$ cat src/rtl/parking_sensor_decoder.sv
// rtl/parking_sensor_decoder.sv - gate photo-sensor sync/debounce and car direction decoder
// Emits single-cycle enter/exit pulses for the occupancy counter from two beam sensors.
module parking_sensor_decoder #(
  parameter int DEBOUNCE_CYCLES = 4
) (
  input  logic clk,
  input  logic reset,
  input  logic sensor_a,
  input  logic sensor_b,
  output logic enter,
  output logic exit,
  output logic err,
  output logic busy
);

  localparam int CNT_W = $clog2(DEBOUNCE_CYCLES + 1);
  localparam logic [CNT_W-1:0] CNT_LAST = CNT_W'(DEBOUNCE_CYCLES - 1);
  localparam logic [CNT_W-1:0] CNT_ONE  = CNT_W'(1);

  typedef enum logic [2:0] {IDLE, IN1, IN2, IN3, OUT1, OUT2, OUT3, ERR} state_t;

  state_t           state;
  state_t           state_nxt;
  logic             enter_nxt;
  logic             exit_nxt;
  logic             err_nxt;
  logic [1:0]       sync1;
  logic [1:0]       sync2;
  logic [1:0]       deb;
  logic [CNT_W-1:0] cnt [2];
  logic             da;
  logic             db;
  logic [1:0]       pair;

  assign da   = deb[0];
  assign db   = deb[1];
  assign pair = {da, db};

  // Bit 0 carries sensor a, bit 1 carries sensor b through sync and debounce.
  always_ff @(posedge clk or negedge reset) begin
    if (!reset) begin
      sync1 <= '0;
      sync2 <= '0;
      deb   <= '0;
      for (int i = 0; i < 2; i++) cnt[i] <= '0;
    end else begin
      sync1 <= {sensor_b, sensor_a};
      sync2 <= sync1;
      for (int i = 0; i < 2; i++) begin
        if (sync2[i] == deb[i]) begin
          cnt[i] <= '0;
        end else if (cnt[i] == CNT_LAST) begin
          deb[i] <= sync2[i];
          cnt[i] <= '0;
        end else begin
          cnt[i] <= cnt[i] + CNT_ONE;
        end
      end
    end
  end

  always_comb begin
    state_nxt = state;
    enter_nxt = 1'b0;
    exit_nxt  = 1'b0;
    case (state)
      IDLE: case (pair)
        2'b10:   state_nxt = IN1;
        2'b01:   state_nxt = OUT1;
        2'b11:   state_nxt = ERR;
        default: state_nxt = IDLE;
      endcase
      IN1: case (pair)
        2'b11:   state_nxt = IN2;
        2'b00:   state_nxt = IDLE;
        2'b01:   state_nxt = ERR;
        default: state_nxt = IN1;
      endcase
      IN2: case (pair)
        2'b01:   state_nxt = IN3;
        2'b10:   state_nxt = IN1;
        2'b00:   state_nxt = ERR;
        default: state_nxt = IN2;
      endcase
      IN3: case (pair)
        2'b00: begin
          state_nxt = IDLE;
          enter_nxt = 1'b1;
        end
        2'b11:   state_nxt = IN2;
        2'b10:   state_nxt = ERR;
        default: state_nxt = IN3;
      endcase
      OUT1: case (pair)
        2'b11:   state_nxt = OUT2;
        2'b00:   state_nxt = IDLE;
        2'b10:   state_nxt = ERR;
        default: state_nxt = OUT1;
      endcase
      OUT2: case (pair)
        2'b10:   state_nxt = OUT3;
        2'b01:   state_nxt = OUT1;
        2'b00:   state_nxt = ERR;
        default: state_nxt = OUT2;
      endcase
      OUT3: case (pair)
        2'b00: begin
          state_nxt = IDLE;
          exit_nxt  = 1'b1;
        end
        2'b11:   state_nxt = OUT2;
        2'b01:   state_nxt = ERR;
        default: state_nxt = OUT3;
      endcase
      ERR: state_nxt = (pair == 2'b00) ? IDLE : ERR;
    endcase
    err_nxt = (state_nxt == ERR) && (state != ERR);
  end

  always_ff @(posedge clk or negedge reset) begin
    if (!reset) begin
      state <= IDLE;
      enter <= 1'b0;
      exit  <= 1'b0;
      err   <= 1'b0;
      busy  <= 1'b0;
    end else begin
      state <= state_nxt;
      enter <= enter_nxt;
      exit  <= exit_nxt;
      err   <= err_nxt;
      busy  <= (state_nxt != IDLE);
    end
  end

endmodule

$ cat config.mk
export PLATFORM = ihp-sg13g2
export DESIGN_NAME = parking_sensor_decoder
export DESIGN_NICKNAME = d
export VERILOG_FILES = /design/src/rtl/parking_sensor_decoder.sv
export SDC_FILE = /design/constraint.sdc
export NUM_CORES = 1
export LEC_CHECK = 0
export ABC_AREA = 1
export BUFFER_PORTS_ARGS = -buffer_cell sg13g2_buf_1
export CAP_MARGIN = 0
export CORE_AREA = 22 22 85 88
export DETAILED_ROUTE_END_ITERATION = 10
export DIE_AREA = 0 0 107 110
export GPL_TIMING_DRIVEN = 0
export MAX_ROUTING_LAYER = Metal4
export PLACE_DENSITY = 0.56
export SLEW_MARGIN = 15
export SYNTH_ARGS = -nofsm -noshare
export SYNTH_HDL_FRONTEND = slang
export SYNTH_SLANG_ARGS = --single-unit
$ cat constraint.sdc
create_clock -name clk -period 1.5 [get_ports clk]
set_clock_uncertainty 0.2 [all_clocks]
set_input_delay 0.375 -clock clk [delete_from_list [all_inputs] [get_ports clk]]
set_output_delay 0.375 -clock clk [all_outputs]
set_load 0.02 [all_outputs]
# Word-level counts from Yosys, hierarchy flattened
# Cells that the tools add are included.
# word_totals
regBits	19
latch_bits	0
ram_bits	0
mem_bits_ro	0
in_bits	4
output_inout_bits	4
elab_cells	53
n_memories	0
# classes
n_addsub	2
multipliers	0
div_mod_pow	0
magnitude_cmp	0
eq_ne	16
shift	0
mux	16
bitwise	2
reduce_logical	6
# op_table
op	count
3-bit one-hot mux with 3 select lines	6
3-bit one-hot mux with 8 select lines	1
3-bit == test, second input constant	5
3-bit two-way mux	5
3-bit by 2-bit == test with 1-bit output, second input constant	4
3-bit by 1-bit adder with 3-bit output, second input constant	2
2-bit one-hot mux with 3 select lines	1
2-bit == test, second input constant	2
2-bit AND reduction	2
3-bit by 1-bit == test with 1-bit output, second input constant	1
3-bit zero test	1
1-bit two-way mux	3
3-bit != test, second input constant	1
3-bit nonzero test	1
1-bit == test	2
2-bit by 1-bit == test with 1-bit output, second input constant	1
2-bit zero test	1
1-bit NOT	2
1-bit logical AND	1

# Depth between registers and ports, before layout
# Gate-level depths: netlist (run 1).
# depth
depth_word	5
mapped_depth	9
depth_no_buf	9

# Least setup slack after synthesis (run 1)
# No wires, ideal clock.
# synth_path
kind	register to register
start	register deb[0]
end	register busy
setup_time_ns	0.120
arrival_ns	0.714
path_slack_ns	0.465
stages_incl_launch_ff	7
path_buffers	0
cell_sequence	dfrbpq_1 > xor2_1 > nor2_1 > nor2b_2 > nand3_1 > nor2_1 > nand2_1
# synth_between
elab_chain_cells	4
elab_cells_between_ends	14
classes_between	3 x eq/ne; 9 x mux; 2 x reduce/logical
# synth_rtl
item	line_no	rtl
from (decl)	29	logic [1:0] deb;
from (signal, indexed assignment)	53	deb[i] <= sync2[i];
2-bit by 1-bit == test with 1-bit output, or another cell as far along	-	
3-bit one-hot mux with 3 select lines, or another cell as far along	106	OUT3: case (pair)
3-bit one-hot mux with 8 select lines (*)	66	case (state)
net state_nxt[0]	23	state_t state_nxt;
3-bit nonzero test (*)	132	busy <= (state_nxt != IDLE);
to (signal assigned)	132	
to (decl)	13	output logic busy
# The timed path passes the listed nets; every way through them passes the cells marked *.
# A chain may end at the register's enable or synchronous reset.

# Worst setup path in the final report (run 1)
# layout_path
start	register deb[1]
end	register busy
# Same word-level chain as after synthesis.

==> results of run 1 <==
-- registers in the layout (all words and copies together) (netlist names), 2 cells and up --
register and count:
cnt 6, sync2 2, state 3, sync1 2, deb 2
-- worst register-to-register path, stage delays in order (launching register included) --
cell and delay, ns:
dfrbpq_1 0.28, inv_1 0.09, nor2_1 0.15, nand2_1 0.08, nand2_1 0.05, nand3_1 0.14
nor2_1 0.09, nand2_1 0.05
-- metrics by stage --
| stage | total power (µW) | instances | hold slack (ns) | cell area, µm² |
|---|---|---|---|---|
| 2_1_floorplan | 1340 | 105 | -0.0164 | 1610 |
| 3_3_place_gp | 1460 | 112 | -0.0153 | 1660 |
| 3_5_place_dp | 1460 | 115 | -0.0158 | 1680 |
| 4_1_cts | 1640 | 122 | 0.000538 | 1750 |
| 5_1_grt | 1740 | 122 | 0.0185 | 1750 |
| 6_report | 1630 | 122 | -0.000194 | 1750 |
-- per-layer routing --
metal / part of all wire, % / vias to the layer above
Metal4: 0 / 0
Metal3: 51 / 0
Metal5: 0 / -
Metal2: 49 / 270
Metal1: - / 373
-- report_power, final --
part	switching, µW	internal [µW]	total [µW]
Clock	105	68.3	173
Sequential	90.9	868	959
Combinational	291	202	493
-- logic make-up after synthesis --
kind of cell | count (synthesis) | share of synthesized area, %
AND/OR/NAND/NOR | 62 | 30.8
AO/OA/AOI/OAI | 6 | 3.39
buffers and inverters | 15 | 5.08
flip-flops | 19 | 58.0
XOR/XNOR | 3 | 2.71
-- path summary, 6_finish.rpt --
| check | start | endpoint | slack [ns] |
|---|---|---|---|
| max | deb[1]$_DFFE_PN0P_ | busy$_DFF_PN0_ | 0.28 |
| min | sync1[0]$_DFF_PN0_ | sync2[0]$_DFF_PN0_ | -0.0002 |
| max reg2reg | deb[1]$_DFFE_PN0P_ | busy$_DFF_PN0_ | 0.28 |
| min reg2reg | sync1[0]$_DFF_PN0_ | sync2[0]$_DFF_PN0_ | -0.0002 |
| max in group asynchronous | reset | cnt[4]$_DFF_PN0_ | 0.37 |
| min in group asynchronous | reset | exit$_DFF_PN0_ | 0.33 |
-- cell usage in the layout (no fill, tap or decap) --
master / Yosys / final
a21oi_1: 6 / 6
nor2_1: 18 / 18
xor2_1: 3 / 3
nand3b_1: 1 / 1
dfrbpq_1: 19 / 19
nor3_1: 8 / 8
nand2b_1: 2 / 2
nor2b_1: 1 / 1
inv_1: 15 / 16
nor2b_2: 1 / 1
buf_2: 0 / 5
dlygate4sd3_1: 0 / 1
nand3_1: 4 / 4
buf_1: 0 / 10
nor2_2: 1 / 1
nand2_1: 24 / 24
and2_1: 2 / 2
-- layout make-up --
type | count | area [µm²] | share of cell area, %
flip-flops and latches | 19 | 931 | 53.3
multi-input cells | 71 | 593 | 34.0
repair buffers | 11 | 88.9 | 5.09
inverters | 15 | 81.6 | 4.68
clock buffers | 5 | 45.4 | 2.60
clock inverters | 1 | 5.44 | 0.312
-- what timing repair did --
action,in CTS,in global routing
hold buffers,1,0
endpoints found under the hold margin,1,0
setup endpoints to repair,0,0
setup buffers,0,0
==> out/results.ini, run 1 <==
[status]
status=complete, but fails checks
failing_checks=hold timing

[floorplan]
die_width_um=107
floorplan.tapcells=0
boundaryPins=8
start_util_pct=39.7
die-area_um2=11800
floorplan.die.height_um=110
core_area_um2=4040
rows=17

[routing]
wl_metal4_um=0
drt_pass_1_iters=2
route.detailed.drc=0
routed_via_density=5.27
metal3_routed_wirelength_um=1120
drt-wirelength-per-cell_um=18.1
route.vias.total=643
finalWirelength_um=2210
antenna_left=0
dr_iter_0_viols=34
wire_length_on_metal2_um=1090

[logic_synthesis]
synth_area_leader_cell=dfrbpq_1
seq_area_frac_synth_pct=58.0
ys_warn_count=1
synth_cell_type_count=14
synth_area_per_cell_um2=15.3
yosys_most_used_dff=dfrbpq_1
synth_largest_type_area_fraction_pct=58.0
netlist_top_cells_area=dfrbpq_1, nand2_1, nor2_1, inv_1, nor3_1
synth.top_cells.by_count=nand2_1, dfrbpq_1, nor2_1
mappedNetlistNets=109
synthCells=105
yosys.cell_count.top_type=nand2_1
synth_seq_cells=19
synthesis.area_um2=1610

[run]
drv.max_cap_violation_count=0

[finish]
area.growth.synth_to_final_pct=8.70
post_route_cells_drive_above_1_share_pct=5.74
post-route-util_pct=43.2
num-fill-cells=257
insertedDiodeCount=0
total_nets_final=127

[timing]
final_max_slew_viol_count=0
final_hold_viol_count=1
finalSetupViolCount=0
final_worst_path_period_share_pct=81.5
fmax_ghz=0.818
final_min_period_ns=1.22
grt_setup_unrepaired=no
fanout_violations=0
postLayoutSetupSlackWorst_ns=0.278
setup-tns-final_ns=0
worst_hold_slack_ns=-0.000194
worst-slew-pin-transition_ns=0.228
maxSlewHeadroom_pct=90.9

[clock_tree]
htreeDepth=2
cts.reportedPaths.clkPinSlew_ns=0.06
clock_sink_count=19
insertion_delay_ns=0.19
post_cts.resized_instances=0
cts_inserted_buffers=5
cts_tree=built
clock_tree.buffer_depth=2
cts_root_buffer=buf_2

[global_routing]
use_metal2_pct=6.90
gr-max-usage-layer=Metal2
pin_count_of_the_biggest_net_entering_global_routing=9
first_global_vias=679
antenna_found_initial=0
grt_overflow_total=0
grt.metal3_usage_pct=5.41
grt_use_total_pct=4.22
first_pass_grt_wire_length_um=3740
global_route.usage.metal4_pct=0

[min_path]
hp-class=reg2reg
min_delay_path_depth=0

[critical_path]
kind_of_end_point_of_the_critical_path=register
worstSetupPathDepth=7
cp_common_cell=nand2_1
crit_path_cell_trace=inv_1, nor2_1, nand2_1, nand2_1, nand3_1, nor2_1, nand2_1
slowest_stage=dfrbpq_1
critical_path.n_buffers_inverters=1
critPathMaxFanout=6
cp_data_required_time_ns=1.37
critical_path.startpoint_type=register
worstRegToRegCells=7
worst-setup-path-type=reg2reg
timing.critical_path.max_delay_family=simple AND/OR/NAND/NOR gates
cp_data_arrival_time_ns=1.10
crit_path_max_incr_delay_ns=0.28

[place]
hpwl_um=1680
post-place-ws_ns=0.164
place.port_buffers=7
gp_routability_congestion=0.594

[pwr]
leakage_uw=0.149
power.density_nw_per_um2=931
ir_drop_mv=4.94

(Power assumes the default switching activity.)
==> run 2, diff against run 1 <==
--- a/config.mk
+++ b/config.mk
@@ -5,7 +5,7 @@
 export SDC_FILE = /design/constraint.sdc
 export NUM_CORES = 1
 export LEC_CHECK = 0
-export ABC_AREA = 1
+export ABC_AREA = 0
 export BUFFER_PORTS_ARGS = -buffer_cell sg13g2_buf_1
 export CAP_MARGIN = 0
 export CORE_AREA = 22 22 85 88
@@ -13,7 +13,7 @@
 export DIE_AREA = 0 0 107 110
 export GPL_TIMING_DRIVEN = 0
 export MAX_ROUTING_LAYER = Metal4
-export PLACE_DENSITY = 0.56
+export PLACE_DENSITY = 0.58
 export SLEW_MARGIN = 15
 export SYNTH_ARGS = -nofsm -noshare
 export SYNTH_HDL_FRONTEND = slang
==> constraint.sdc (replaced) <==
create_clock -name clk -period 1.2 [get_ports clk]
set_clock_uncertainty 0.2 [all_clocks]
set_input_delay 0.3 -clock clk [delete_from_list [all_inputs] [get_ports clk]]
set_output_delay 0.3 -clock clk [all_outputs]
set_load 0.02 [all_outputs]
==> run 2 against run 1 <==
The flow now finishes without violations. Cell count shrank 11%. Worst setup slack got worse by 0.20 ns. Cell area grew 8.9%. Via count down 9.6%. Combinational power is 96% higher. Wire length fell by 4.6%. Global-route usage shrank 0.31 points. Largest power group unchanged. Sequential share of layout area decreased by 4.3 points. Clock power up 25%. Non-clock buffer count up 14. Die area did not move.
==> out/results.ini, run 2 <==
[routing]
antenna_left=0
drt-wirelength-per-cell_um=19.5
route.vias.total=581
dr_iter_0_viols=36
finalWirelength_um=2110
routed_via_density=5.38
route.detailed.drc=0
drt_pass_1_iters=4

[logic_synthesis]
seq_area_frac_synth_pct=56.1
synthesis.area_um2=1660
synth.top_cells.by_count=dfrbpq_1, nor2_1, nand2_1
netlist_top_cells_area=dfrbpq_1, xnor2_1, mux2_1, nor2_1, buf_8
yosys.cell_count.top_type=dfrbpq_1
mappedNetlistNets=86
synth_area_leader_cell=dfrbpq_1
synth_area_per_cell_um2=20.2
synth_cell_type_count=21
yosys_most_used_dff=dfrbpq_1
ys_warn_count=1
synth_largest_type_area_fraction_pct=56.1
synth_seq_cells=19
synthCells=82

[timing]
grt_setup_unrepaired=no
final_max_slew_viol_count=0
worst_hold_slack_ns=0.0728
finalSetupViolCount=0
maxSlewHeadroom_pct=90.9
final_min_period_ns=1.12
fanout_violations=0
fmax_ghz=0.893
final_worst_path_period_share_pct=93.3
postLayoutSetupSlackWorst_ns=0.0803
final_hold_viol_count=0
worst-slew-pin-transition_ns=0.229

[critical_path]
worst-setup-path-type=reg2reg
critical_path.startpoint_type=register
critical_path.n_buffers_inverters=2
critPathMaxFanout=8
crit_path_max_incr_delay_ns=0.21
worstSetupPathDepth=6
crit_path_cell_trace=buf_16, buf_2, nor2b_1, a22oi_1, mux2_1, nand2_1
regToRegStartpoint=state[0]$_DFF_PN0_
cp_data_required_time_ns=1.08
cp_data_arrival_time_ns=1.00
worstRegToRegCells=6
slowest_stage=dfrbpq_2
reg2reg_to=state[0]$_DFF_PN0_
rrSetupSlack_ns=0.08
kind_of_end_point_of_the_critical_path=register
timing.critical_path.max_delay_family=flip-flops

[finish]
largest_reg_flops=6
fin_area_um2=1900
insertedDiodeCount=0
total_nets_final=113
area.growth.synth_to_final_pct=14.7
top_register=cnt
layout_common_cells=dfrbpq_1, nor2_1, buf_1, buf_2, nand2_1
post_route_cells_drive_above_1_share_pct=17.6
layout_top_registers=cnt (6), state (3)
post-route-util_pct=47.1
mostFrequentLayoutCell=dfrbpq_1

[pwr]
power.density_nw_per_um2=1250
ir_drop_mv=13.1
power_total_uw=2370
leakage_uw=0.146

[floorplan]
die-area_um2=11800
rows=17
die_width_um=107
start_util_pct=41.0
core_area_um2=4040
floorplan.die.height_um=110
boundaryPins=8
floorplan.tapcells=0

[clock_tree]
cts_tree=built
clock_tree.buffer_depth=2
htreeDepth=2
insertion_delay_ns=0.19
clock_sink_count=19
cts_root_buffer=buf_2
cts_inserted_buffers=5
cts.reportedPaths.clkPinSlew_ns=0.06

[global_routing]
pin_count_of_the_biggest_net_entering_global_routing=9
grt_overflow_total=0
first_global_vias=579
antenna_found_initial=0
grt_use_total_pct=3.91
first_pass_grt_wire_length_um=3490

[place]
dpl_cell_area_um2=1770
post-place-ws_ns=-0.00874
hpwl_um=1500
place.port_buffers=7
gp_routability_congestion=0.575

[status]
status=completed

[min_path]
hold_path_end=cnt[2]$_DFF_PN0_
hp-class=reg2reg
min_delay_path_depth=2
hold_start=cnt[2]$_DFF_PN0_

[run]
drv.max_cap_violation_count=0

run 2: changes by cell type in the layout (fill, tap and decap cells not counted), moves of 5 or more:
cell	change
inv_1	-14
xnor2_1	+7
nand2_1	-15
buf_2	+5
nor3_1	-7
nor2_1	-6
mux2_1	+5
run 2: final cells by class:
class / instances / area (µm²)
Timing Repair Buffer: 20 / 191
Buffer: 5 / 131
Multi-Input combinational cell: 57 / 591
Inverter: 1 / 5.44
Clock buffer: 5 / 45.4
Fill cell: 230 / 2140
Sequential cell: 19 / 933
Clock inverter: 1 / 5.44
run 2: timing repair:
| item | 4_1_cts | 5_1_grt |
|---|---|---|
| setup endpoints to repair | 1 | 2 |
| setup buffers | 0 | 1 |
| hold buffers | 4 | 0 |
| resized for setup | 1 | 5 |
| endpoints found under the hold margin | 4 | 0 |
| cloned | 0 | 0 |
run 2: metal layers:
| metal | wire length, µm | part of all wire (%) | GRT usage, % |
|---|---|---|---|
| Metal5 | 0 | 0 | - |
| Metal4 | 19 | 0.90 | 0 |
| Metal3 | 904 | 43 | 4.39 |
| Metal2 | 1180 | 56 | 7.19 |
run 2: where the power goes:
| group | total, µW | switching (µW) | internal [µW] |
|---|---|---|---|
| clock network | 216 | 130 | 85.3 |
| logic | 967 | 422 | 545 |
| registers | 1190 | 71.1 | 1120 |
run 2: through the flow:
step | setup TNS, ns | std cells
after CTS | 0 | 107
after global routing | 0 | 108
after detailed placement | -0.00874 | 97
after floorplan | 0 | 82
after global placement | 0 | 89
final | 0 | 108
run 2: worst max path at each step:
| stage | start | end | slack, ns |
|---|---|---|---|
| after floorplan | state[0]$_DFF_PN0_ | state[0]$_DFF_PN0_ | 0.26 |
| after global placement | reset | state[1]$_DFF_PN0_ | 0.005 |
| after detailed placement | state[0]$_DFF_PN0_ | state[0]$_DFF_PN0_ | -0.009 |
| after CTS | deb[1]$_DFFE_PN0P_ | state[0]$_DFF_PN0_ | 0.005 |
| after global routing | state[0]$_DFF_PN0_ | state[0]$_DFF_PN0_ | 0.03 |
| final | state[0]$_DFF_PN0_ | state[0]$_DFF_PN0_ | 0.08 |
run 2: cell families after synthesis:
group	count (synthesis)	synth area share, %
flip-flops	19	56.1
AO/OA/AOI/OAI	10	6.12
XOR/XNOR	8	7.00
multiplexers	5	5.47
buffers and inverters	6	8.21
AND/OR/NAND/NOR	34	17.1
run 2: tightest hold or removal path, stage by stage (launching register included):
cell	delay [ns]
dfrbpq_1	0.19
nand2_1	0.03
nor2_1	0.03
==> run 3, diff against run 2 <==
--- a/config.mk
+++ b/config.mk
@@ -8,12 +8,14 @@
 export ABC_AREA = 0
 export BUFFER_PORTS_ARGS = -buffer_cell sg13g2_buf_1
 export CAP_MARGIN = 0
+export CELL_PAD_IN_SITES_DETAIL_PLACEMENT = 1
+export CELL_PAD_IN_SITES_GLOBAL_PLACEMENT = 1
 export CORE_AREA = 22 22 85 88
 export DETAILED_ROUTE_END_ITERATION = 10
 export DIE_AREA = 0 0 107 110
 export GPL_TIMING_DRIVEN = 0
 export MAX_ROUTING_LAYER = Metal4
-export PLACE_DENSITY = 0.58
+export PLACE_DENSITY = 0.68
 export SLEW_MARGIN = 15
 export SYNTH_ARGS = -nofsm -noshare
 export SYNTH_HDL_FRONTEND = slang
==> run 3 against run 2 <==
First-iteration DRC count fell by 50%. Non-clock buffer count fell by 3. Wire length rose by 14%. Clock power barely moved. Cell count fell by 2.8%. Global-route usage rose by 0.88 points. Clock-buffer cell count did not move. Maximum frequency fell by 0.72%. Core utilization fell by 0.90 points. Highest routed layer is now Metal3.
==> out/results.ini, run 3 (same netlist as run 2, synthesis figures left out) <==
[timing]
finalSetupViolCount=0
fanout_violations=0
setup-tns-final_ns=0
final_worst_path_period_share_pct=94.0
final_min_period_ns=1.13
worst_hold_slack_ns=0.00225
final_hold_viol_count=0
grt_setup_unrepaired=no
worst-slew-pin-transition_ns=0.232
maxSlewHeadroom_pct=90.7
final_max_slew_viol_count=0
fmax_ghz=0.887

[floorplan]
boundaryPins=8
floorplan.tapcells=0
floorplan.die.height_um=110
die_width_um=107
core_area_um2=4040
rows=17
start_util_pct=41.0
die-area_um2=11800

[place]
hpwl_um=1780
gp_routability_congestion=0.579
placed_cells=97
dpl_cell_area_um2=1770
place.port_buffers=7

[critical_path]
critPathMaxFanout=8
worst-setup-path-type=reg2reg
rrSetupSlack_ns=0.07
critical_path.startpoint_type=register
reg2reg_to=err$_DFF_PN0_
cp_data_required_time_ns=1.08
worstRegToRegCells=6
cp_data_arrival_time_ns=1.01
regToRegStartpoint=deb[0]$_DFFE_PN0P_
kind_of_end_point_of_the_critical_path=register

[routing]
wire_length_on_metal2_um=1320
route.detailed.drc=0
wl_metal4_um=0
dr_iter_0_viols=18
antenna_left=0
metal3_routed_wirelength_um=1090
routed_via_density=5.69
finalWirelength_um=2400
drt_pass_1_iters=3
drt-wirelength-per-cell_um=22.9
route.vias.total=597

[finish]
fin_area_um2=1870
layout_top_registers=cnt (6), state (3)
layout.cells.non_filler=105
top_register=cnt
total_nets_final=110
insertedDiodeCount=0
area.growth.synth_to_final_pct=12.5
layout_common_cells=dfrbpq_1, nor2_1, buf_2, buf_1, nand2_1
mostFrequentLayoutCell=dfrbpq_1
largest_reg_flops=6
post_route_cells_drive_above_1_share_pct=19.0
post-route-util_pct=46.2

[status]
status=completed

[min_path]
hp-class=reg2reg
hold_start=sync1[1]$_DFF_PN0_
min_delay_path_depth=0
hold_path_end=sync2[1]$_DFF_PN0_

[global_routing]
grt_overflow_total=0
grt_use_total_pct=4.79
first_global_vias=718
pin_count_of_the_biggest_net_entering_global_routing=9
first_pass_grt_wire_length_um=4230
antenna_found_initial=0

[clock_tree]
htreeDepth=2
cts.reportedPaths.clkPinSlew_ns=0.06
post-cts-setup-buffer-count=0
insertion_delay_ns=0.19
clock_tree.buffer_depth=2
cts_inserted_buffers=5
cts_root_buffer=buf_2
clock_sink_count=19
cts_tree=built

[pwr]
leakage_uw=0.138
power.density_nw_per_um2=1290
ir_drop_mv=6.86

[run]
drv.max_cap_violation_count=0

## run 3: cell types whose count changed in the layout (fill, tap and decap cells not counted), sizes merged
cell / previous run / this run
dlygate4sd3: 4 / 2
buf: 26 / 25
## run 3: report_power, final
group          switching (µW)  internal, µW
combinational             444           541
sequential               75.6          1120
clock                     133          85.2
## run 3: metal layers
layer	share of wire, %	GRT usage [%]
Metal5	0	-
Metal4	0	0
Metal3	45	5.57
Metal2	55	8.58
## run 3: critical path, stage by stage, from the launching register on
cell	delay (ns)
dfrbpq_1	0.23
buf_4	0.12
buf_2	0.13
nand2b_1	0.09
nand2b_1	0.10
o21ai_1	0.05
mux2_1	0.10
## run 3: timing repair
item	4_1_cts	5_1_grt
endpoints found under the hold margin	2	0
setup endpoints to repair	2	3
resized for setup	3	4
hold buffers	2	0
## run 3: area by class of cell
type                            count  area [µm²]
Fill cell                         271        2180
Sequential cell                    19         933
Multi-Input combinational cell     57         595
Timing Repair Buffer               17         151
Buffer                              5         131
Clock buffer                        5        45.4
Clock inverter                      1        5.44
Inverter                            1        5.44
## run 3: how the worst max path moves through the flow
| stage | cells after the start | from | end |
|---|---|---|---|
| final | 6 | deb[0]$_DFFE_PN0P_ | err$_DFF_PN0_ |
| after floorplan | 5 | state[0]$_DFF_PN0_ | state[0]$_DFF_PN0_ |
| after global placement | 1 | reset | state[0]$_DFF_PN0_ |
| after detailed placement | 6 | state[0]$_DFF_PN0_ | state[0]$_DFF_PN0_ |
| after CTS | 6 | state[0]$_DFF_PN0_ | state[0]$_DFF_PN0_ |
| after global routing | 6 | state[2]$_DFF_PN0_ | err$_DFF_PN0_ |
## run 3: stage by stage
stage,power (µW),worst slack [ns]
6_report,2400,0.0722
5_1_grt,2560,0.00162
4_1_cts,2400,0.0175
3_5_place_dp,2160,-0.0468
3_3_place_gp,2100,0.00852
2_1_floorplan,1960,0.263
